===== config.mk =====
export PLATFORM = ihp-sg13g2
export DESIGN_NAME = cbadder32
export DESIGN_NICKNAME = d
export VERILOG_FILES = /design/src/rtl/cbadder32.sv
export SDC_FILE = /design/constraint.sdc
export NUM_CORES = 1
export LEC_CHECK = 0
export BUFFER_PORTS_ARGS = -buffer_cell sg13g2_buf_2
export CAP_MARGIN = 5
export CORE_AREA = 24 24 129 132
export DETAILED_ROUTE_END_ITERATION = 16
export DIE_AREA = 0 0 153 156
export PLACE_DENSITY = 0.8
export SYNTH_ARGS = -nofsm -noshare
export SYNTH_HDL_FRONTEND = slang
export SYNTH_SLANG_ARGS = --single-unit

===== constraint.sdc =====
create_clock -name clk -period 2.6 [get_ports clk]
set_input_delay 0.26 -clock clk [delete_from_list [all_inputs] [get_ports clk]]
set_output_delay 0.26 -clock clk [all_outputs]
set_load 0.005 [all_outputs]

===== src/rtl/cbadder32.sv =====
// 32-bit carry-skip adder with combinational and once-registered outputs.
// Define CBADDER32_SKIP_EN to add the block bypass muxes; otherwise it is a plain ripple-carry adder.
module cbadder32 #(
  parameter int BLOCK_W = 4
) (
  input  logic        clk,
  input  logic        rst_n,
  input  logic [31:0] a,
  input  logic [31:0] b,
  input  logic        cin,
  output logic [31:0] sum,
  output logic        cout,
  output logic        ovf,
  output logic [31:0] sum_q,
  output logic        cout_q,
  output logic        ovf_q
);

  localparam int NBLK = 32 / BLOCK_W;

  genvar gi;
  generate
    for (gi = 0; gi < NBLK; gi++) begin : g_blk
      logic               blk_cin;
      logic               blk_cout;
      logic               ripple_cout;
      logic [BLOCK_W-1:0] blk_sum;
`ifdef CBADDER32_SKIP_EN
      logic               blk_p;
`endif

      // Each block gets its own carry signals so the chain is not a self-referencing vector.
      if (gi == 0) begin : g_first
        assign blk_cin = cin;
      end else begin : g_rest
        assign blk_cin = g_blk[gi-1].blk_cout;
      end

      always_comb begin
        logic c;
        blk_sum = '0;
        c       = blk_cin;
`ifdef CBADDER32_SKIP_EN
        blk_p   = 1'b1;
`endif
        for (int i = 0; i < BLOCK_W; i++) begin
          blk_sum[i] = a[gi*BLOCK_W+i] ^ b[gi*BLOCK_W+i] ^ c;
`ifdef CBADDER32_SKIP_EN
          blk_p      = blk_p & (a[gi*BLOCK_W+i] ^ b[gi*BLOCK_W+i]);
`endif
          c          = (a[gi*BLOCK_W+i] & b[gi*BLOCK_W+i]) |
                       (c & (a[gi*BLOCK_W+i] ^ b[gi*BLOCK_W+i]));
        end
        ripple_cout = c;
      end

`ifdef CBADDER32_SKIP_EN
      assign blk_cout = blk_p ? blk_cin : ripple_cout;
`else
      assign blk_cout = ripple_cout;
`endif

      assign sum[gi*BLOCK_W +: BLOCK_W] = blk_sum;
    end
  endgenerate

  assign cout = g_blk[NBLK-1].blk_cout;
  // Carry into bit 31 is recovered from the sum bit itself: a^b^c31 = sum[31].
  assign ovf  = a[31] ^ b[31] ^ sum[31] ^ cout;

  always_ff @(posedge clk or negedge rst_n) begin
    if (!rst_n) begin
      sum_q  <= '0;
      cout_q <= 1'b0;
      ovf_q  <= 1'b0;
    end else begin
      sum_q  <= sum;
      cout_q <= cout;
      ovf_q  <= ovf;
    end
  end

endmodule


===== ihp-sg13g2_excerpts/config.mk =====
# From ihp-sg13g2/config.mk (excerpt)
# A value set with ?= is a default, which the design's own settings replace.
export DONT_USE_CELLS += \
sg13g2_lgcp_1 \
sg13g2_sighold \
sg13g2_slgcp_1 \
sg13g2_dfrbp_2
export MIN_ROUTING_LAYER    ?= Metal2
export MAX_ROUTING_LAYER    ?= Metal5

===== ihp-sg13g2_excerpts/tech.lef =====
# From ihp-sg13g2/lef/sg13g2_tech.lef (excerpt)
LAYER Metal2
  TYPE ROUTING ;
  DIRECTION VERTICAL ;
  PITCH 0.48 ;
  WIDTH 0.20 ;
END Metal2
LAYER Metal3
  TYPE ROUTING ;
  DIRECTION HORIZONTAL ;
  PITCH 0.42 ;
  WIDTH 0.20 ;
END Metal3
LAYER Metal4
  TYPE ROUTING ;
  DIRECTION VERTICAL ;
  PITCH 0.48 ;
  WIDTH 0.20 ;
END Metal4
LAYER Metal5
  TYPE ROUTING ;
  DIRECTION HORIZONTAL ;
  PITCH 0.42 ;
  WIDTH 0.20 ;
END Metal5
# From ihp-sg13g2/lef/sg13g2_stdcell.lef (excerpt)
SITE CoreSite
  CLASS CORE ;
  SIZE 0.48 BY 3.78 ;
END CoreSite

===== ihp-sg13g2_excerpts/setRC.tcl =====
# From ihp-sg13g2/setRC.tcl (excerpt)
# kohm/um and pF/um, for estimates until the routed wires are extracted.
set_layer_rc -layer Metal2 -resistance 2.53519E-03 -capacitance 1.69121E-04
set_layer_rc -layer Metal3 -resistance 1.54329E-03 -capacitance 1.82832E-04
set_layer_rc -layer Metal4 -resistance 6.31424E-04 -capacitance 1.66454E-04
set_layer_rc -layer Metal5 -resistance 6.84051E-04 -capacitance 8.57431E-05
set_wire_rc -signal -resistance 2.07259E-03 -capacitance 1.73072E-04
set_wire_rc -clock -resistance 2.48603E-03 -capacitance 1.44812E-04

===== ihp-sg13g2_excerpts/cells.lib =====
/* Parts of the Liberty data used for synthesis and timing (excerpt, values as in the source).
   Cells: for some kinds of gate, the type with the most instances after synthesis (run 1). Some
   cells of the worst setup path after synthesis (run 1) are included. Some of that path's arcs have
   their delay table, with only the index points near the path's slews and loads. Where several
   tables fit an arc's edges, the slowest sets its delay; tables that set no delay on this path are
   left out. Other cells, attributes and tables are omitted. */
/* ihp-sg13g2/lib/sg13g2_stdcell_typ_1p20V_25C.lib */
library (sg13g2_stdcell_typ_1p20V_25C) {
  delay_model : table_lookup;
  capacitive_load_unit (1,pf);
  leakage_power_unit : "1pW";
  time_unit : "1ns";
  voltage_unit : "1V";
  nom_temperature : 25;
  nom_voltage : 1.2;
  operating_conditions (sg13g2_stdcell_typ_1p20V_25C) {
    process : 1;
    temperature : 25;
    voltage : 1.2;
  }
  lu_table_template (TIMING_DELAY_7x7ds1) {
    variable_1 : input_net_transition;
    variable_2 : total_output_net_capacitance;
  }
  cell (sg13g2_a21oi_2) {
    area : 14.5152;
    pin (Y) {
      direction : "output";
      function : "!((A1*A2)+B1)";
      timing () {
        related_pin : "A2";
        timing_sense : negative_unate;
        timing_type : combinational;
        cell_fall (TIMING_DELAY_7x7ds1) {
          index_1 ("0.0186, 0.0966");
          index_2 ("0.001, 0.0468, 0.078");
          values ( \
            "0.0407251, 0.137925, 0.202065", \
            "0.0687005, 0.175312, 0.239961" \
          );
        }
      }
    }
    pin (A1) {
      direction : "input";
      capacitance : 0.00581304;
      rise_capacitance : 0.00575811;
      fall_capacitance : 0.00586796;
    }
    pin (A2) {
      direction : "input";
      capacitance : 0.00608028;
      rise_capacitance : 0.00617136;
      fall_capacitance : 0.0059892;
    }
    pin (B1) {
      direction : "input";
      capacitance : 0.00564011;
      rise_capacitance : 0.00578165;
      fall_capacitance : 0.00549856;
    }
  }
  cell (sg13g2_and4_1) {
    area : 14.5152;
    pin (X) {
      direction : "output";
      function : "(A*B*C*D)";
      timing () {
        related_pin : "C";
        timing_sense : positive_unate;
        timing_type : combinational;
        cell_rise (TIMING_DELAY_7x7ds1) {
          index_1 ("0.0186, 0.0966, 0.174");
          index_2 ("0.001, 0.0234, 0.039");
          values ( \
            "0.135677, 0.218892, 0.264012", \
            "0.163985, 0.247489, 0.292928", \
            "0.185561, 0.270213, 0.315775" \
          );
        }
      }
    }
    pin (A) {
      direction : "input";
      capacitance : 0.00236977;
      rise_capacitance : 0.0023564;
      fall_capacitance : 0.00238314;
    }
    pin (B) {
      direction : "input";
      capacitance : 0.00249579;
      rise_capacitance : 0.00253026;
      fall_capacitance : 0.00246131;
    }
    pin (C) {
      direction : "input";
      capacitance : 0.00249119;
      rise_capacitance : 0.00253497;
      fall_capacitance : 0.00244741;
    }
    pin (D) {
      direction : "input";
      capacitance : 0.00249915;
      rise_capacitance : 0.00255237;
      fall_capacitance : 0.00244592;
    }
  }
  cell (sg13g2_dfrbpq_1) {
    area : 48.9888;
    cell_leakage_power : 510.516;
    pin (Q) {
      direction : "output";
      function : "IQ";
    }
    pin (CLK) {
      direction : "input";
      capacitance : 0.00276968;
      rise_capacitance : 0.00296935;
      fall_capacitance : 0.00253673;
    }
    pin (D) {
      direction : "input";
      capacitance : 0.00141962;
      rise_capacitance : 0.00140953;
      fall_capacitance : 0.00142972;
    }
    pin (RESET_B) {
      direction : "input";
      capacitance : 0.00508666;
      rise_capacitance : 0.00509659;
      fall_capacitance : 0.00507838;
    }
    ff (IQ,IQN) {
      clear : "RESET_B'";
      clocked_on : "CLK";
      next_state : "D";
    }
  }
  cell (sg13g2_mux2_1) {
    area : 18.144;
    pin (X) {
      direction : "output";
      function : "(!S*A0)+(S*A1)";
      timing () {
        related_pin : "S";
        timing_sense : negative_unate;
        timing_type : combinational;
        when : "(A0 * !A1)";
        cell_fall (TIMING_DELAY_7x7ds1) {
          index_1 ("0.0966, 0.174");
          index_2 ("0.001, 0.0234");
          values ( \
            "0.171992, 0.237997", \
            "0.193266, 0.259153" \
          );
        }
      }
    }
    pin (A0) {
      direction : "input";
      capacitance : 0.00278055;
      rise_capacitance : 0.00282301;
      fall_capacitance : 0.00273808;
    }
    pin (A1) {
      direction : "input";
      capacitance : 0.00288461;
      rise_capacitance : 0.0029269;
      fall_capacitance : 0.00284232;
    }
    pin (S) {
      direction : "input";
      capacitance : 0.00505031;
      rise_capacitance : 0.00509659;
      fall_capacitance : 0.00500403;
    }
  }
  cell (sg13g2_nand2_1) {
    area : 7.2576;
    cell_leakage_power : 81.2456;
    pin (Y) {
      direction : "output";
      function : "!(A*B)";
    }
    pin (A) {
      direction : "input";
      capacitance : 0.00288593;
      rise_capacitance : 0.00292764;
      fall_capacitance : 0.00284422;
    }
    pin (B) {
      direction : "input";
      capacitance : 0.00297812;
      rise_capacitance : 0.00309603;
      fall_capacitance : 0.0028602;
    }
  }
  cell (sg13g2_nand4_1) {
    area : 10.8864;
    pin (Y) {
      direction : "output";
      function : "!(A*B*C*D)";
      timing () {
        related_pin : "A";
        timing_sense : negative_unate;
        timing_type : combinational;
        cell_fall (TIMING_DELAY_7x7ds1) {
          index_1 ("0.0966, 0.174");
          index_2 ("0.001, 0.0234");
          values ( \
            "0.0832838, 0.269501", \
            "0.101703, 0.302745" \
          );
        }
      }
    }
    pin (A) {
      direction : "input";
      capacitance : 0.00287103;
      rise_capacitance : 0.00290247;
      fall_capacitance : 0.00283958;
    }
    pin (B) {
      direction : "input";
      capacitance : 0.00301034;
      rise_capacitance : 0.00310698;
      fall_capacitance : 0.00291369;
    }
    pin (C) {
      direction : "input";
      capacitance : 0.00302907;
      rise_capacitance : 0.00313842;
      fall_capacitance : 0.00291972;
    }
    pin (D) {
      direction : "input";
      capacitance : 0.00299934;
      rise_capacitance : 0.00312127;
      fall_capacitance : 0.00287742;
    }
  }
  cell (sg13g2_nor4_2) {
    area : 21.7728;
    pin (Y) {
      direction : "output";
      function : "!(A+B+C+D)";
      timing () {
        related_pin : "A";
        timing_sense : negative_unate;
        timing_type : combinational;
        cell_rise (TIMING_DELAY_7x7ds1) {
          index_1 ("0.0186, 0.0966");
          index_2 ("0.001, 0.0468, 0.078");
          values ( \
            "0.111204, 0.386114, 0.570494", \
            "0.13666, 0.41212, 0.597162" \
          );
        }
      }
    }
    pin (A) {
      direction : "input";
      capacitance : 0.00575888;
      rise_capacitance : 0.00569235;
      fall_capacitance : 0.0058254;
    }
    pin (B) {
      direction : "input";
      capacitance : 0.00571716;
      rise_capacitance : 0.00569981;
      fall_capacitance : 0.0057345;
    }
    pin (C) {
      direction : "input";
      capacitance : 0.00567206;
      rise_capacitance : 0.00570015;
      fall_capacitance : 0.00564397;
    }
    pin (D) {
      direction : "input";
      capacitance : 0.00553397;
      rise_capacitance : 0.00571868;
      fall_capacitance : 0.00534926;
    }
  }
  cell (sg13g2_o21ai_1) {
    area : 9.072;
    pin (Y) {
      direction : "output";
      function : "!((A1+A2)*B1)";
      timing () {
        related_pin : "A1";
        timing_sense : negative_unate;
        timing_type : combinational;
        cell_rise (TIMING_DELAY_7x7ds1) {
          index_1 ("0.0186, 0.0966");
          index_2 ("0.001, 0.0234");
          values ( \
            "0.0668415, 0.223627", \
            "0.0953483, 0.256032" \
          );
        }
      }
    }
    pin (A1) {
      direction : "input";
      capacitance : 0.00337155;
      rise_capacitance : 0.00346418;
      fall_capacitance : 0.00327892;
    }
    pin (A2) {
      direction : "input";
      capacitance : 0.0033406;
      rise_capacitance : 0.00352754;
      fall_capacitance : 0.00315366;
    }
    pin (B1) {
      direction : "input";
      capacitance : 0.00320963;
      rise_capacitance : 0.00329962;
      fall_capacitance : 0.00311964;
    }
  }
  cell (sg13g2_xnor2_1) {
    area : 14.5152;
    cell_leakage_power : 194.767;
    pin (Y) {
      direction : "output";
      function : "!(A^B)";
    }
    pin (A) {
      direction : "input";
      capacitance : 0.00562179;
      rise_capacitance : 0.00565498;
      fall_capacitance : 0.0055886;
    }
    pin (B) {
      direction : "input";
      capacitance : 0.00508831;
      rise_capacitance : 0.00510961;
      fall_capacitance : 0.00506701;
    }
  }
}

# Word level (Yosys, flattened, before mapping)
# Cells that the tools add are included.
# totals
register_bits	34
output_inout_bits	68
in_bits	67
wordCells	165
# op_classes
bitwise_logic	162
# ops
cell	n
$xor 1x1->1	66
$and 1x1->1	64
$or 1x1->1	32

# Longest topological paths before layout
# Gate-level depths: netlist (run 1).
# depth
word_depth	66
ltp_mapped	12
mapped_depth_nobuf	12

# Worst setup path after synthesis (run 1)
# No wires, ideal clock.
# synth_timing
path_kind	input to output
from	in a[11]
to	out ovf
required_time_ns	2.340
n_path_buf	0
slack_ns	0.609
t_arrival_ns	1.731
path_stages	12
path_cell_list	or2_1 nand3b_1 and4_1 and4_2 a221oi_1 nor4_2 nand4_1 and2_2 nand2b_2 a21oi_2 o21ai_1 mux2_1
# synth_between
elab_chain_len	44
elab_cells_between_ends	47
# synth_rtl
element	line	rtl
start: declaration	8	input logic [31:0] a,
$xor 1x1->1	52	(c & (a[gi*BLOCK_W+i] ^ b[gi*BLOCK_W+i]));
$and 1x1->1	52	
$or 1x1->1 (*)	51	c = (a[gi*BLOCK_W+i] & b[gi*BLOCK_W+i]) |
$and 1x1->1 (*)	52	
$or 1x1->1 (*)	51	
$and 1x1->1 (*)	52	
$or 1x1->1 (*)	51	
$and 1x1->1 (*)	52	
[... 28 more ...]	--	
$or 1x1->1 (*)	51	
$and 1x1->1 (*)	52	
$or 1x1->1 (*)	51	
$and 1x1->1 (*)	52	
$or 1x1->1 (*)	51	
$xor 1x1->1 / $and 1x1->1 (equally long branches)	47, 52	
$xor 1x1->1 / $or 1x1->1 (equally long branches)	69, 51	
$xor 1x1->1 (*)	69	assign ovf = a[31] ^ b[31] ^ sum[31] ^ cout;
end: declaration	13	output logic ovf,
# Mark *: on every way between the ends. The rest lies on a longest branch, timed or not.

# Worst setup path in the final report (run 1)
# layout_timing
from	in b[4]
to	out ovf
# layout_between
elab_chain_len	58
elab_cells_between_ends	61
# layout_rtl
element	line	rtl
start: declaration	9	input logic [31:0] b,
$xor 1x1->1	52	
$and 1x1->1	52	
$or 1x1->1 (*)	51	
$and 1x1->1 (*)	52	
$or 1x1->1 (*)	51	
$and 1x1->1 (*)	52	
$or 1x1->1 (*)	51	
$and 1x1->1 (*)	52	
[... 42 more ...]	--	
$or 1x1->1 (*)	51	
$and 1x1->1 (*)	52	
$or 1x1->1 (*)	51	
$and 1x1->1 (*)	52	
$or 1x1->1 (*)	51	
$xor 1x1->1 / $and 1x1->1 (equally long branches)	47, 52	
$xor 1x1->1 / $or 1x1->1 (equally long branches)	69, 51	
$xor 1x1->1 (*)	69	
# Marked as above.

# Use of the excerpt's cells after synthesis (run 1)
# synth_cell_usage
cell_type	n	total_area_um2
xnor2_1	49	711.2
dfrbpq_1	34	1665.6
nand2_1	29	210.5
o21ai_1	28	254.0
a21oi_2	3	43.5
and4_1	2	29.0
nand4_1	2	21.8
nor4_2	1	21.8
mux2_1	1	18.1
other types (21)	129	1284.3
all cells	278	4259.9

# Slew, load and delay along the worst setup path after synthesis (run 1)
# No wires, ideal clock.
# synth_launch
path_kind	input to output
port_arrival_ns	0.2600
# synth_arcs
cell_type	pins	edge_in_out	input_transition_ns	load_cap_pF	arc_delay_ns
or2_1	A->X	fall->fall	0.0000	0.0086	0.1075
nand3b_1	C->Y	fall->rise	0.0437	0.0025	0.0461
and4_1	C->X	rise->rise	0.0363	0.0080	0.1680
and4_2	C->X	rise->rise	0.0579	0.0117	0.2018
a221oi_1	B1->Y	rise->fall	0.0600	0.0058	0.0841
nor4_2	A->Y	fall->rise	0.0906	0.0058	0.1637
nand4_1	A->Y	rise->fall	0.1172	0.0025	0.1012
and2_2	A->X	fall->fall	0.0814	0.0114	0.1152
nand2b_2	B->Y	fall->rise	0.0345	0.0118	0.0408
a21oi_2	A2->Y	rise->fall	0.0429	0.0089	0.0666
o21ai_1	A1->Y	fall->rise	0.0488	0.0137	0.1679
mux2_1	S->X	rise->fall	0.1705	0.0064	0.2083
# synth_capture
t_arrival_ns	1.7313
required_time_ns	2.3400
slack_ns	0.6087

==> results of run 1 <==
==> cells in the final DEF, fill, tap and decap left out, types with 7 or more instances in the layout <==
cell type	synthesis	final
dfrbpq_1	34	34
o21ai_1	28	28
a21o_1	10	10
and2_1	8	8
buf_4	0	9
inv_1	16	22
a22oi_1	7	7
a21oi_1	15	15
or2_1	7	7
buf_2	0	134
nand2_1	29	29
xnor2_1	49	49
nor2_1	22	22
xor2_1	15	15
==> kinds of logic (layout without fill, tap and decap cells) <==
| group | count (synthesis) | after routing | synth area share [%] |
|---|---|---|---|
| AND/OR/NAND/NOR | 95 | 95 | 19.98 |
| AO/OA/AOI/OAI | 68 | 68 | 16.65 |
| XOR/XNOR | 64 | 64 | 21.81 |
| flip-flops | 34 | 34 | 39.10 |
| buffers and inverters | 16 | 170 | 2.044 |
| multiplexers | 1 | 1 | 0.4259 |
==> worst max-delay path, stage by stage <==
cell and delay [ps]:
buf_2 80, and3_1 90, o21ai_1 80, a21oi_1 120
nor3_2 240, a221oi_1 150, nor4_2 210, nand4_1 120
and2_2 130, nand2b_2 40, a21oi_2 70, o21ai_1 200
mux2_1 210, buf_2 90
==> power by group through the flow <==
stage                     logic (mW)  registers [mW]  clock network [mW]
final                          0.451           0.850               0.261
after global placement         0.453           0.856                   0
after floorplan                0.179           0.863                   0
after detailed placement       0.462           0.858                   0
after global routing           0.503           0.856               0.296
after CTS                      0.463           0.851               0.271
==> worst paths after layout <==
path                                  endpoint  slack [ps]
max in group asynchronous  sum_q[21]$_DFF_PN0_        1780
worst min-delay path        sum_q[0]$_DFF_PN0_         230
worst max-delay path                       ovf         240
min in group asynchronous  sum_q[23]$_DFF_PN0_         290
==> through the flow <==
step	power, mW	util (%)
finish	1.562	53.14
global placement	1.309	51.61
floorplan	1.043	-
CTS	1.586	53.14
detailed placement	1.320	51.61
global route	1.655	53.14
==> state kept, by name, summed over array words and instances, names as in the netlist <==
signal,flops
ovf_q,1
sum_q,32
cout_q,1
==> routing by layer <==
metal,part of all wire [%],up-vias,global-route usage (%)
Metal4,0.94,0,0
Metal2,55,1030,15.53
Metal1,-,1287,-
Metal5,0,-,0
Metal3,44,29,9.983
==> final cells by class <==
cell class / instances / area [um2]
inverters: 16 / 87.09
repair buffers: 139 / 1252
flip-flops and latches: 34 / 1666
clock buffers: 9 / 130.6
multi-input cells: 228 / 2508
fillers: 632 / 5004
clock inverters: 6 / 32.66
==> impl_metrics.env, run 1 <==
export IMPL_cts_tree="built"
export IMPL_fin_ws_ps=239.9
export IMPL_vias_per_cell=5.431
export IMPL_worst_slew_pin_slew_ps=236.6
export IMPL_pwr_share_comb_pct=28.9
export IMPL_path_max_fanout=7
export IMPL_synth_warnings=1
export IMPL_syn_area_per_cell_um2=15.32
export IMPL_synth_fp_nets=345
export IMPL_grt_use_total_pct=6.209
export IMPL_design_area_mm2=0.005675
export IMPL_synthTopCellsByArea="dfrbpq_1, xnor2_1, o21ai_1"
export IMPL_area_growth_pct=33.22
export IMPL_clockBufferDepth=2
export IMPL_drv_fanout=0
export IMPL_drtIter0Drc=129
export IMPL_status="finished clean"
export IMPL_die_area_mm2=0.02387
export IMPL_layout_nets=495
export IMPL_dpl_cell_area_mm2=0.005512
export IMPL_well_tap_count=0
export IMPL_wire_per_inst_um=25.89
export IMPL_synth_seq_cells=34
export IMPL_drc=0
export IMPL_clock_sinks=34
export IMPL_ant_nets=0
export IMPL_grt_ovfl_total=0
export IMPL_clkPwrFrac_pct=16.7
export IMPL_synth_main_ff_cell="dfrbpq_1"
export IMPL_yosysMostFrequentCell="xnor2_1"
export IMPL_drt_first_pass_iters=4
export IMPL_wl_um=11190
export IMPL_hp_start="a[0]"
export IMPL_initial_utilization_pct=39.89
export IMPL_wl_metal3_um=4914
export IMPL_finalNonFillerCells=432
export IMPL_drv_cap=0
export IMPL_cts_buffers=9
export IMPL_end_kind="primary output"
export IMPL_yosysSeqAreaShare_pct=39.10
export IMPL_clk_pin_slew_ps=40
export IMPL_ir_drop_uv=3395
export IMPL_root_buffer="buf_4"
export IMPL_setup_viol=0
export IMPL_boundaryPins=135
export IMPL_p_int_mw=1.196
export IMPL_dpl_hpwl_um=9832
export IMPL_p_seq_share_pct=54.4
export IMPL_finalMaxSlewViolations=0
export IMPL_synth_top_area_cell="dfrbpq_1"
export IMPL_grt_max_degree=9
export IMPL_p_leak_nw=342.8
export IMPL_fmax_mhz=423.7
export IMPL_n_antenna_cell=0
export IMPL_antenna_found_initial=0
export IMPL_layout_drive_gt1_share_pct=34.95
export IMPL_synth_distinct_cells=30
export IMPL_die_w_um=153
export IMPL_io_buffer_count=134
export IMPL_synth_cells=278
export IMPL_worstHoldPathCells=2
export IMPL_setup_worst_path_start="b[4]"
export IMPL_die_y_um=156
export IMPL_grt_pass1_vias=2409
export IMPL_wl_metal4_um=105
export IMPL_synthTopCellsByCount="xnor2_1, dfrbpq_1, nand2_1"
export IMPL_grt_first_pass_wirelength_um=16290
export IMPL_hp_class="primary input to flip-flop"
export IMPL_cts_resized=0
export IMPL_num_rows=27
export IMPL_cellPowerDensity_mw_per_mm2=275.2
export IMPL_timing_hold_violations_final=0
export IMPL_core_mm2=0.01068
export IMPL_layout_min_cycle_time_ps=2360
export IMPL_place_inst=417
export IMPL_worstSetupPathType="primary input to primary output"
export IMPL_timing_hold_ws_ps=231.6
export IMPL_place_ws_ps=219.0
export IMPL_rsz0062_at_grt="false"
export IMPL_period_share_pct=90.77
export IMPL_dr_total_vias=2346
export IMPL_metal2_length_um=6165
export IMPL_crit_arrival_ps=2100
export IMPL_p_switching_uw=365.4
export IMPL_cts_max_level=3
export IMPL_switching_share_pct=23.40
export IMPL_cts_hold_buf=0
export IMPL_yosysTopAreaCellShare_pct=39.10
export IMPL_critPathLaunchType="primary input"
export IMPL_slew_headroom_pct=90.56
export IMPL_postCtsSetupRepairBufs=0
export IMPL_place_congestion=0.5771
export IMPL_syn_cell_area_mm2=0.004260
export IMPL_setup_tns_ps=0
export IMPL_cp_required_ps=2340
No activity file was read; power rests on OpenSTA's default activity.
==> run 2, diff against run 1 <==
--- a/config.mk
+++ b/config.mk
@@ -10,7 +10,7 @@
 export CORE_AREA = 24 24 129 132
 export DETAILED_ROUTE_END_ITERATION = 16
 export DIE_AREA = 0 0 153 156
-export PLACE_DENSITY = 0.8
+export PLACE_DENSITY = 0.69
 export SYNTH_ARGS = -nofsm -noshare
 export SYNTH_HDL_FRONTEND = slang
 export SYNTH_SLANG_ARGS = --single-unit
==> constraint.sdc (replaced) <==
create_clock -name clk -period 2.6 [get_ports clk]
set_input_delay 0.39 -clock clk [delete_from_list [all_inputs] [get_ports clk]]
set_output_delay 0.39 -clock clk [all_outputs]
set_load 0.005 [all_outputs]
==> impl_metrics.env, run 2 (same netlist as run 1, synthesis figures left out) <==
export IMPL_status="finished clean"
export IMPL_cellPowerDensity_mw_per_mm2=266.5
export IMPL_ir_drop_uv=1876
export IMPL_layout_cells_most_common="buf_2"
export IMPL_crit_arrival_ps=2150
export IMPL_drv_fanout=0
export IMPL_clockBufferDepth=2
export IMPL_drv_cap=0
export IMPL_pwr_share_comb_pct=30.0
export IMPL_end_kind="primary output"
export IMPL_cp_top_family="simple AND/OR/NAND/NOR gates"
export IMPL_place_inst=418
export IMPL_grt_first_pass_wirelength_um=16600
export IMPL_slew_headroom_pct=90.80
export IMPL_grt_pass1_vias=2424
export IMPL_layout_drive_gt1_share_pct=36.44
export IMPL_path_max_fanout=5
export IMPL_layout_min_cycle_time_ps=2545
export IMPL_cp_buffers_inverters=2
export IMPL_wl_metal4_um=215
export IMPL_antenna_found_initial=0
export IMPL_p_int_mw=1.214
export IMPL_timing_hold_violations_final=0
export IMPL_largest_register_ffs=32
export IMPL_clk_pin_slew_ps=50
export IMPL_fmax_mhz=393.0
export IMPL_dpl_hpwl_um=9812
export IMPL_cts_buffers=9
export IMPL_critPathLaunchType="primary input"
export IMPL_drt_first_pass_iters=4
export IMPL_regArea_mm2=0.001666
export IMPL_clkPwrFrac_pct=16.8
export IMPL_num_rows=27
export IMPL_area_growth_pct=40.42
export IMPL_wl_um=11540
export IMPL_p_leak_nw=332.7
export IMPL_place_congestion=0.5672
export IMPL_period_share_pct=97.87
export IMPL_die_y_um=156
export IMPL_worst_slew_pin_slew_ps=230.6
export IMPL_drtIter0Drc=153
export IMPL_p_seq_share_pct=53.3
export IMPL_path_cells="buf_4 -> xnor2_1 -> nor3_2 -> and4_1 -> nor3_2 -> a221oi_1 -> nor4_2 -> nand4_1 -> and2_2 -> a21oi_2 -> a21oi_2 -> o21ai_1 -> mux2_1 -> buf_2"
export IMPL_largest_registers="sum_q: 32 flops, cout_q: 1 flops, ovf_q: 1 flops"
export IMPL_boundaryPins=135
export IMPL_hp_class="primary input to flip-flop"
export IMPL_cts_hold_buf=0
export IMPL_finalMaxSlewViolations=0
export IMPL_grt_use_total_pct=6.313
export IMPL_switching_share_pct=23.82
export IMPL_multi_input_area_mm2=0.002571
export IMPL_clock_sinks=34
export IMPL_top_register="sum_q"
export IMPL_cts_tree="built"
export IMPL_core_mm2=0.01068
export IMPL_initial_utilization_pct=39.89
export IMPL_layout_nets=513
export IMPL_die_area_mm2=0.02387
export IMPL_cts_max_level=3
export IMPL_worstSetupPathType="primary input to primary output"
export IMPL_rsz0062_at_grt="true"
export IMPL_well_tap_count=0
export IMPL_setup_viol=0
export IMPL_finalNonFillerCells=450
export IMPL_grt_ovfl_total=0
export IMPL_grt_max_degree=9
export IMPL_n_fill_cell=602
export IMPL_final_cell_mix="buf_2, xnor2_1, dfrbpq_1"
export IMPL_vias_per_cell=5.302
export IMPL_dr_total_vias=2386
export IMPL_p_switching_uw=379.9
export IMPL_wire_per_inst_um=25.63
export IMPL_io_buffer_count=134
export IMPL_metal2_length_um=6549
export IMPL_drc=0
export IMPL_design_area_mm2=0.005982
export IMPL_critPathMaxStageDelay_ps=210
export IMPL_root_buffer="buf_4"
export IMPL_die_w_um=153
export IMPL_ant_nets=0
export IMPL_fin_util_pct=56.01
export IMPL_dpl_cell_area_mm2=0.005519
export IMPL_wl_metal3_um=4769
export IMPL_n_antenna_cell=0
export IMPL_cp_slowest_cell="mux2_1"
export IMPL_cp_required_ps=2210
-- run 2: changes by cell type in the layout (fill, tap and decap cells not counted), moves of 3 or more --
| cell | before | now |
|---|---|---|
| buf_2 | 134 | 124 |
| buf_1 | 5 | 23 |
| a21oi_2 | 3 | 8 |
| buf_4 | 9 | 15 |
| a21oi_1 | 15 | 10 |
| buf_8 | 0 | 3 |
-- run 2: worst paths after layout --
check,from,end,slack [ps],depth (start not counted)
min in group asynchronous,rst_n,sum_q[23]$_DFF_PN0_,410,1
setup / recovery,b[5],ovf,60,14
max in group asynchronous,rst_n,sum_q[4]$_DFF_PN0_,1630,3
hold / removal,a[0],sum_q[0]$_DFF_PN0_,350,2
-- run 2: repair_timing --
action                     CTS  global route
gates resized for setup      0            24
setup buffers                0            17
setup endpoints to repair    0            10
-- run 2: power by group through the flow --
| stage | sequential, mW | combinational, mW | clock [mW] |
|---|---|---|---|
| final | 0.849 | 0.478 | 0.267 |
| after global routing | 0.853 | 0.531 | 0.305 |
| after detailed placement | 0.857 | 0.465 | 0 |
| after global placement | 0.856 | 0.457 | 0 |
| after CTS | 0.850 | 0.466 | 0.280 |
| after floorplan | 0.863 | 0.179 | 0 |
-- run 2: final cells by class --
class                   instances  share of cell area, %
multi-input cells             228                  42.98
flip-flops and latches         34                  27.84
repair buffers                157                  24.99
clock buffers                   9                  2.184
inverters                      16                  1.456
clock inverters                 6                 0.5460
-- run 2: through the flow --
step | setup slack [ps] | total power, mW | TNS (ps) | hold slack, ps
after floorplan | 348.7 | 1.043 | 0 | 487.0
after global placement | 59.85 | 1.312 | 0 | 577.4
after detailed placement | 44.62 | 1.322 | 0 | 580.5
after CTS | 43.93 | 1.596 | 0 | 332.5
after global routing | -87.95 | 1.690 | -382.9 | 338.7
final | 55.36 | 1.594 | 0 | 346.6
-- run 2: per-layer routing --
layer	track usage [%]	up-vias	share of wire, %
Metal2	16.90	1030	57
Metal4	0	0	1.9
Metal5	0	-	0
Metal3	9.314	39	41
Metal1	-	1317	-
==> run 3, diff against run 2 <==
--- a/config.mk
+++ b/config.mk
@@ -11,6 +11,7 @@
 export DETAILED_ROUTE_END_ITERATION = 16
 export DIE_AREA = 0 0 153 156
 export PLACE_DENSITY = 0.69
+export RECOVER_POWER = 50
 export SYNTH_ARGS = -nofsm -noshare
 export SYNTH_HDL_FRONTEND = slang
 export SYNTH_SLANG_ARGS = --single-unit
==> impl_metrics.env, run 3 (same netlist as run 1, synthesis figures left out) <==
export IMPL_worst_slew_pin_slew_ps=232.5
export IMPL_slew_headroom_pct=90.73
export IMPL_design_area_mm2=0.005919
export IMPL_end_kind="primary output"
export IMPL_timing_hold_violations_final=0
export IMPL_fmax_mhz=392.5
export IMPL_layout_nets=513
export IMPL_die_y_um=156
export IMPL_cp_required_ps=2210
export IMPL_crit_arrival_ps=2160
export IMPL_cts_tree="built"
export IMPL_clk_pin_slew_ps=50
export IMPL_wl_um=11470
export IMPL_layout_drive_gt1_share_pct=28.67
export IMPL_critPathLaunchType="primary input"
export IMPL_wl_metal3_um=4768
export IMPL_wire_per_inst_um=25.50
export IMPL_dpl_cell_area_mm2=0.005519
export IMPL_well_tap_count=0
export IMPL_layout_cells_most_common="buf_2"
export IMPL_grt_use_total_pct=6.313
export IMPL_die_area_mm2=0.02387
export IMPL_path_max_fanout=5
export IMPL_setup_viol=0
export IMPL_finalNonFillerCells=450
export IMPL_drtIter0Drc=162
export IMPL_die_w_um=153
export IMPL_drt_first_pass_iters=4
export IMPL_clockBufferDepth=2
export IMPL_dpl_hpwl_um=9812
export IMPL_place_congestion=0.5672
export IMPL_core_mm2=0.01068
export IMPL_area_growth_pct=38.93
export IMPL_drv_cap=0
export IMPL_status="finished clean"
export IMPL_period_share_pct=97.98
export IMPL_root_buffer="buf_4"
export IMPL_cellPowerDensity_mw_per_mm2=265.4
export IMPL_regArea_mm2=0.001666
export IMPL_grt_pass1_vias=2424
export IMPL_p_leak_nw=332.2
export IMPL_largest_register_ffs=32
export IMPL_io_buffer_count=134
export IMPL_grt_first_pass_wirelength_um=16600
export IMPL_boundaryPins=135
export IMPL_wl_metal4_um=171
export IMPL_grt_ovfl_total=0
export IMPL_ir_drop_uv=2647
export IMPL_largest_registers="sum_q: 32 flops, cout_q: 1 flops, ovf_q: 1 flops"
export IMPL_multi_input_area_mm2=0.002571
export IMPL_cts_buffers=9
export IMPL_grt_max_degree=9
export IMPL_place_inst=418
export IMPL_final_cell_mix="buf_2, buf_1, xnor2_1"
export IMPL_n_fill_cell=619
export IMPL_place_ws_ps=44.62
export IMPL_cts_max_level=3
export IMPL_hp_class="primary input to flip-flop"
export IMPL_critPathMaxStageDelay_ps=210
export IMPL_fin_ws_ps=52.45
export IMPL_cp_slowest_cell="mux2_1"
export IMPL_antenna_found_initial=0
export IMPL_vias_per_cell=5.302
export IMPL_dr_total_vias=2386
export IMPL_num_rows=27
export IMPL_metal2_length_um=6532
export IMPL_top_register="sum_q"
export IMPL_finalMaxSlewViolations=0
export IMPL_ant_nets=0
export IMPL_initial_utilization_pct=39.89
export IMPL_worstSetupPathType="primary input to primary output"
export IMPL_layout_min_cycle_time_ps=2548
export IMPL_power_mw=1.571
export IMPL_n_antenna_cell=0
export IMPL_clock_sinks=34
export IMPL_drv_fanout=0
export IMPL_rsz0062_at_grt="true"
export IMPL_path_cells="buf_4 -> xnor2_1 -> nor3_2 -> and4_1 -> nor3_2 -> a221oi_1 -> nor4_2 -> nand4_1 -> and2_2 -> a21oi_2 -> a21oi_2 -> o21ai_1 -> mux2_1 -> buf_2"
export IMPL_drc=0
run 3: cell types whose count changed in the layout (fill, tap and decap cells not counted):
cell   change
buf_1     +35
buf_2     -35
run 3: through the flow:
| step | hold WS [ps] | TNS [ps] | utilization, % |
|---|---|---|---|
| after floorplan | 487.0 | 0 | - |
| after global placement | 577.4 | 0 | 51.68 |
| after detailed placement | 580.5 | 0 | 51.68 |
| after CTS | 332.5 | 0 | 53.21 |
| after global routing | 338.7 | -382.9 | 55.42 |
| final | 344.7 | 0 | 55.42 |
run 3: worst paths after layout:
kind	startpoint	endpoint	depth (start not counted)	slack [ps]
min in group asynchronous	rst_n	sum_q[23]$_DFF_PN0_	1	490
worst min-delay path	a[0]	sum_q[0]$_DFF_PN0_	2	340
max in group asynchronous	rst_n	sum_q[4]$_DFF_PN0_	3	1550
worst max-delay path	b[5]	ovf	14	50
run 3: final cells by class:
| cell class | instances | share of cell area (%) |
|---|---|---|
| clock buffer | 9 | 2.207 |
| inverter | 16 | 1.471 |
| timing repair buffer | 157 | 24.19 |
| multi-input combinational | 228 | 43.44 |
| clock inverter | 6 | 0.5518 |
| sequential | 34 | 28.14 |
run 3: layer usage:
layer,GRT usage (%),vias up,share of wire [%]
Metal5,0,-,0
Metal4,0,0,1.5
Metal3,9.314,29,42
Metal2,16.90,1038,57
Metal1,-,1319,-
run 3: timing repair:
item / CTS / global route
hold buffers: 0 / 0
endpoints found under the setup margin: 0 / 10
setup buffers: 0 / 17
resized for setup: 0 / 24
run 3: power by group:
part | internal [mW] | switching [mW]
clock network | 0.134 | 0.134
registers | 0.835 | 0.0124
logic | 0.224 | 0.232
run 3: worst max-delay path, delay by kind of cell:
family | cells | cell delay (ps)
AOI/OAI and AO/OA | 4 | 430
xor gates and xnor gates | 1 | 150
buffers and inverters | 2 | 160
muxes | 1 | 210
and+or+nand+nor | 6 | 820
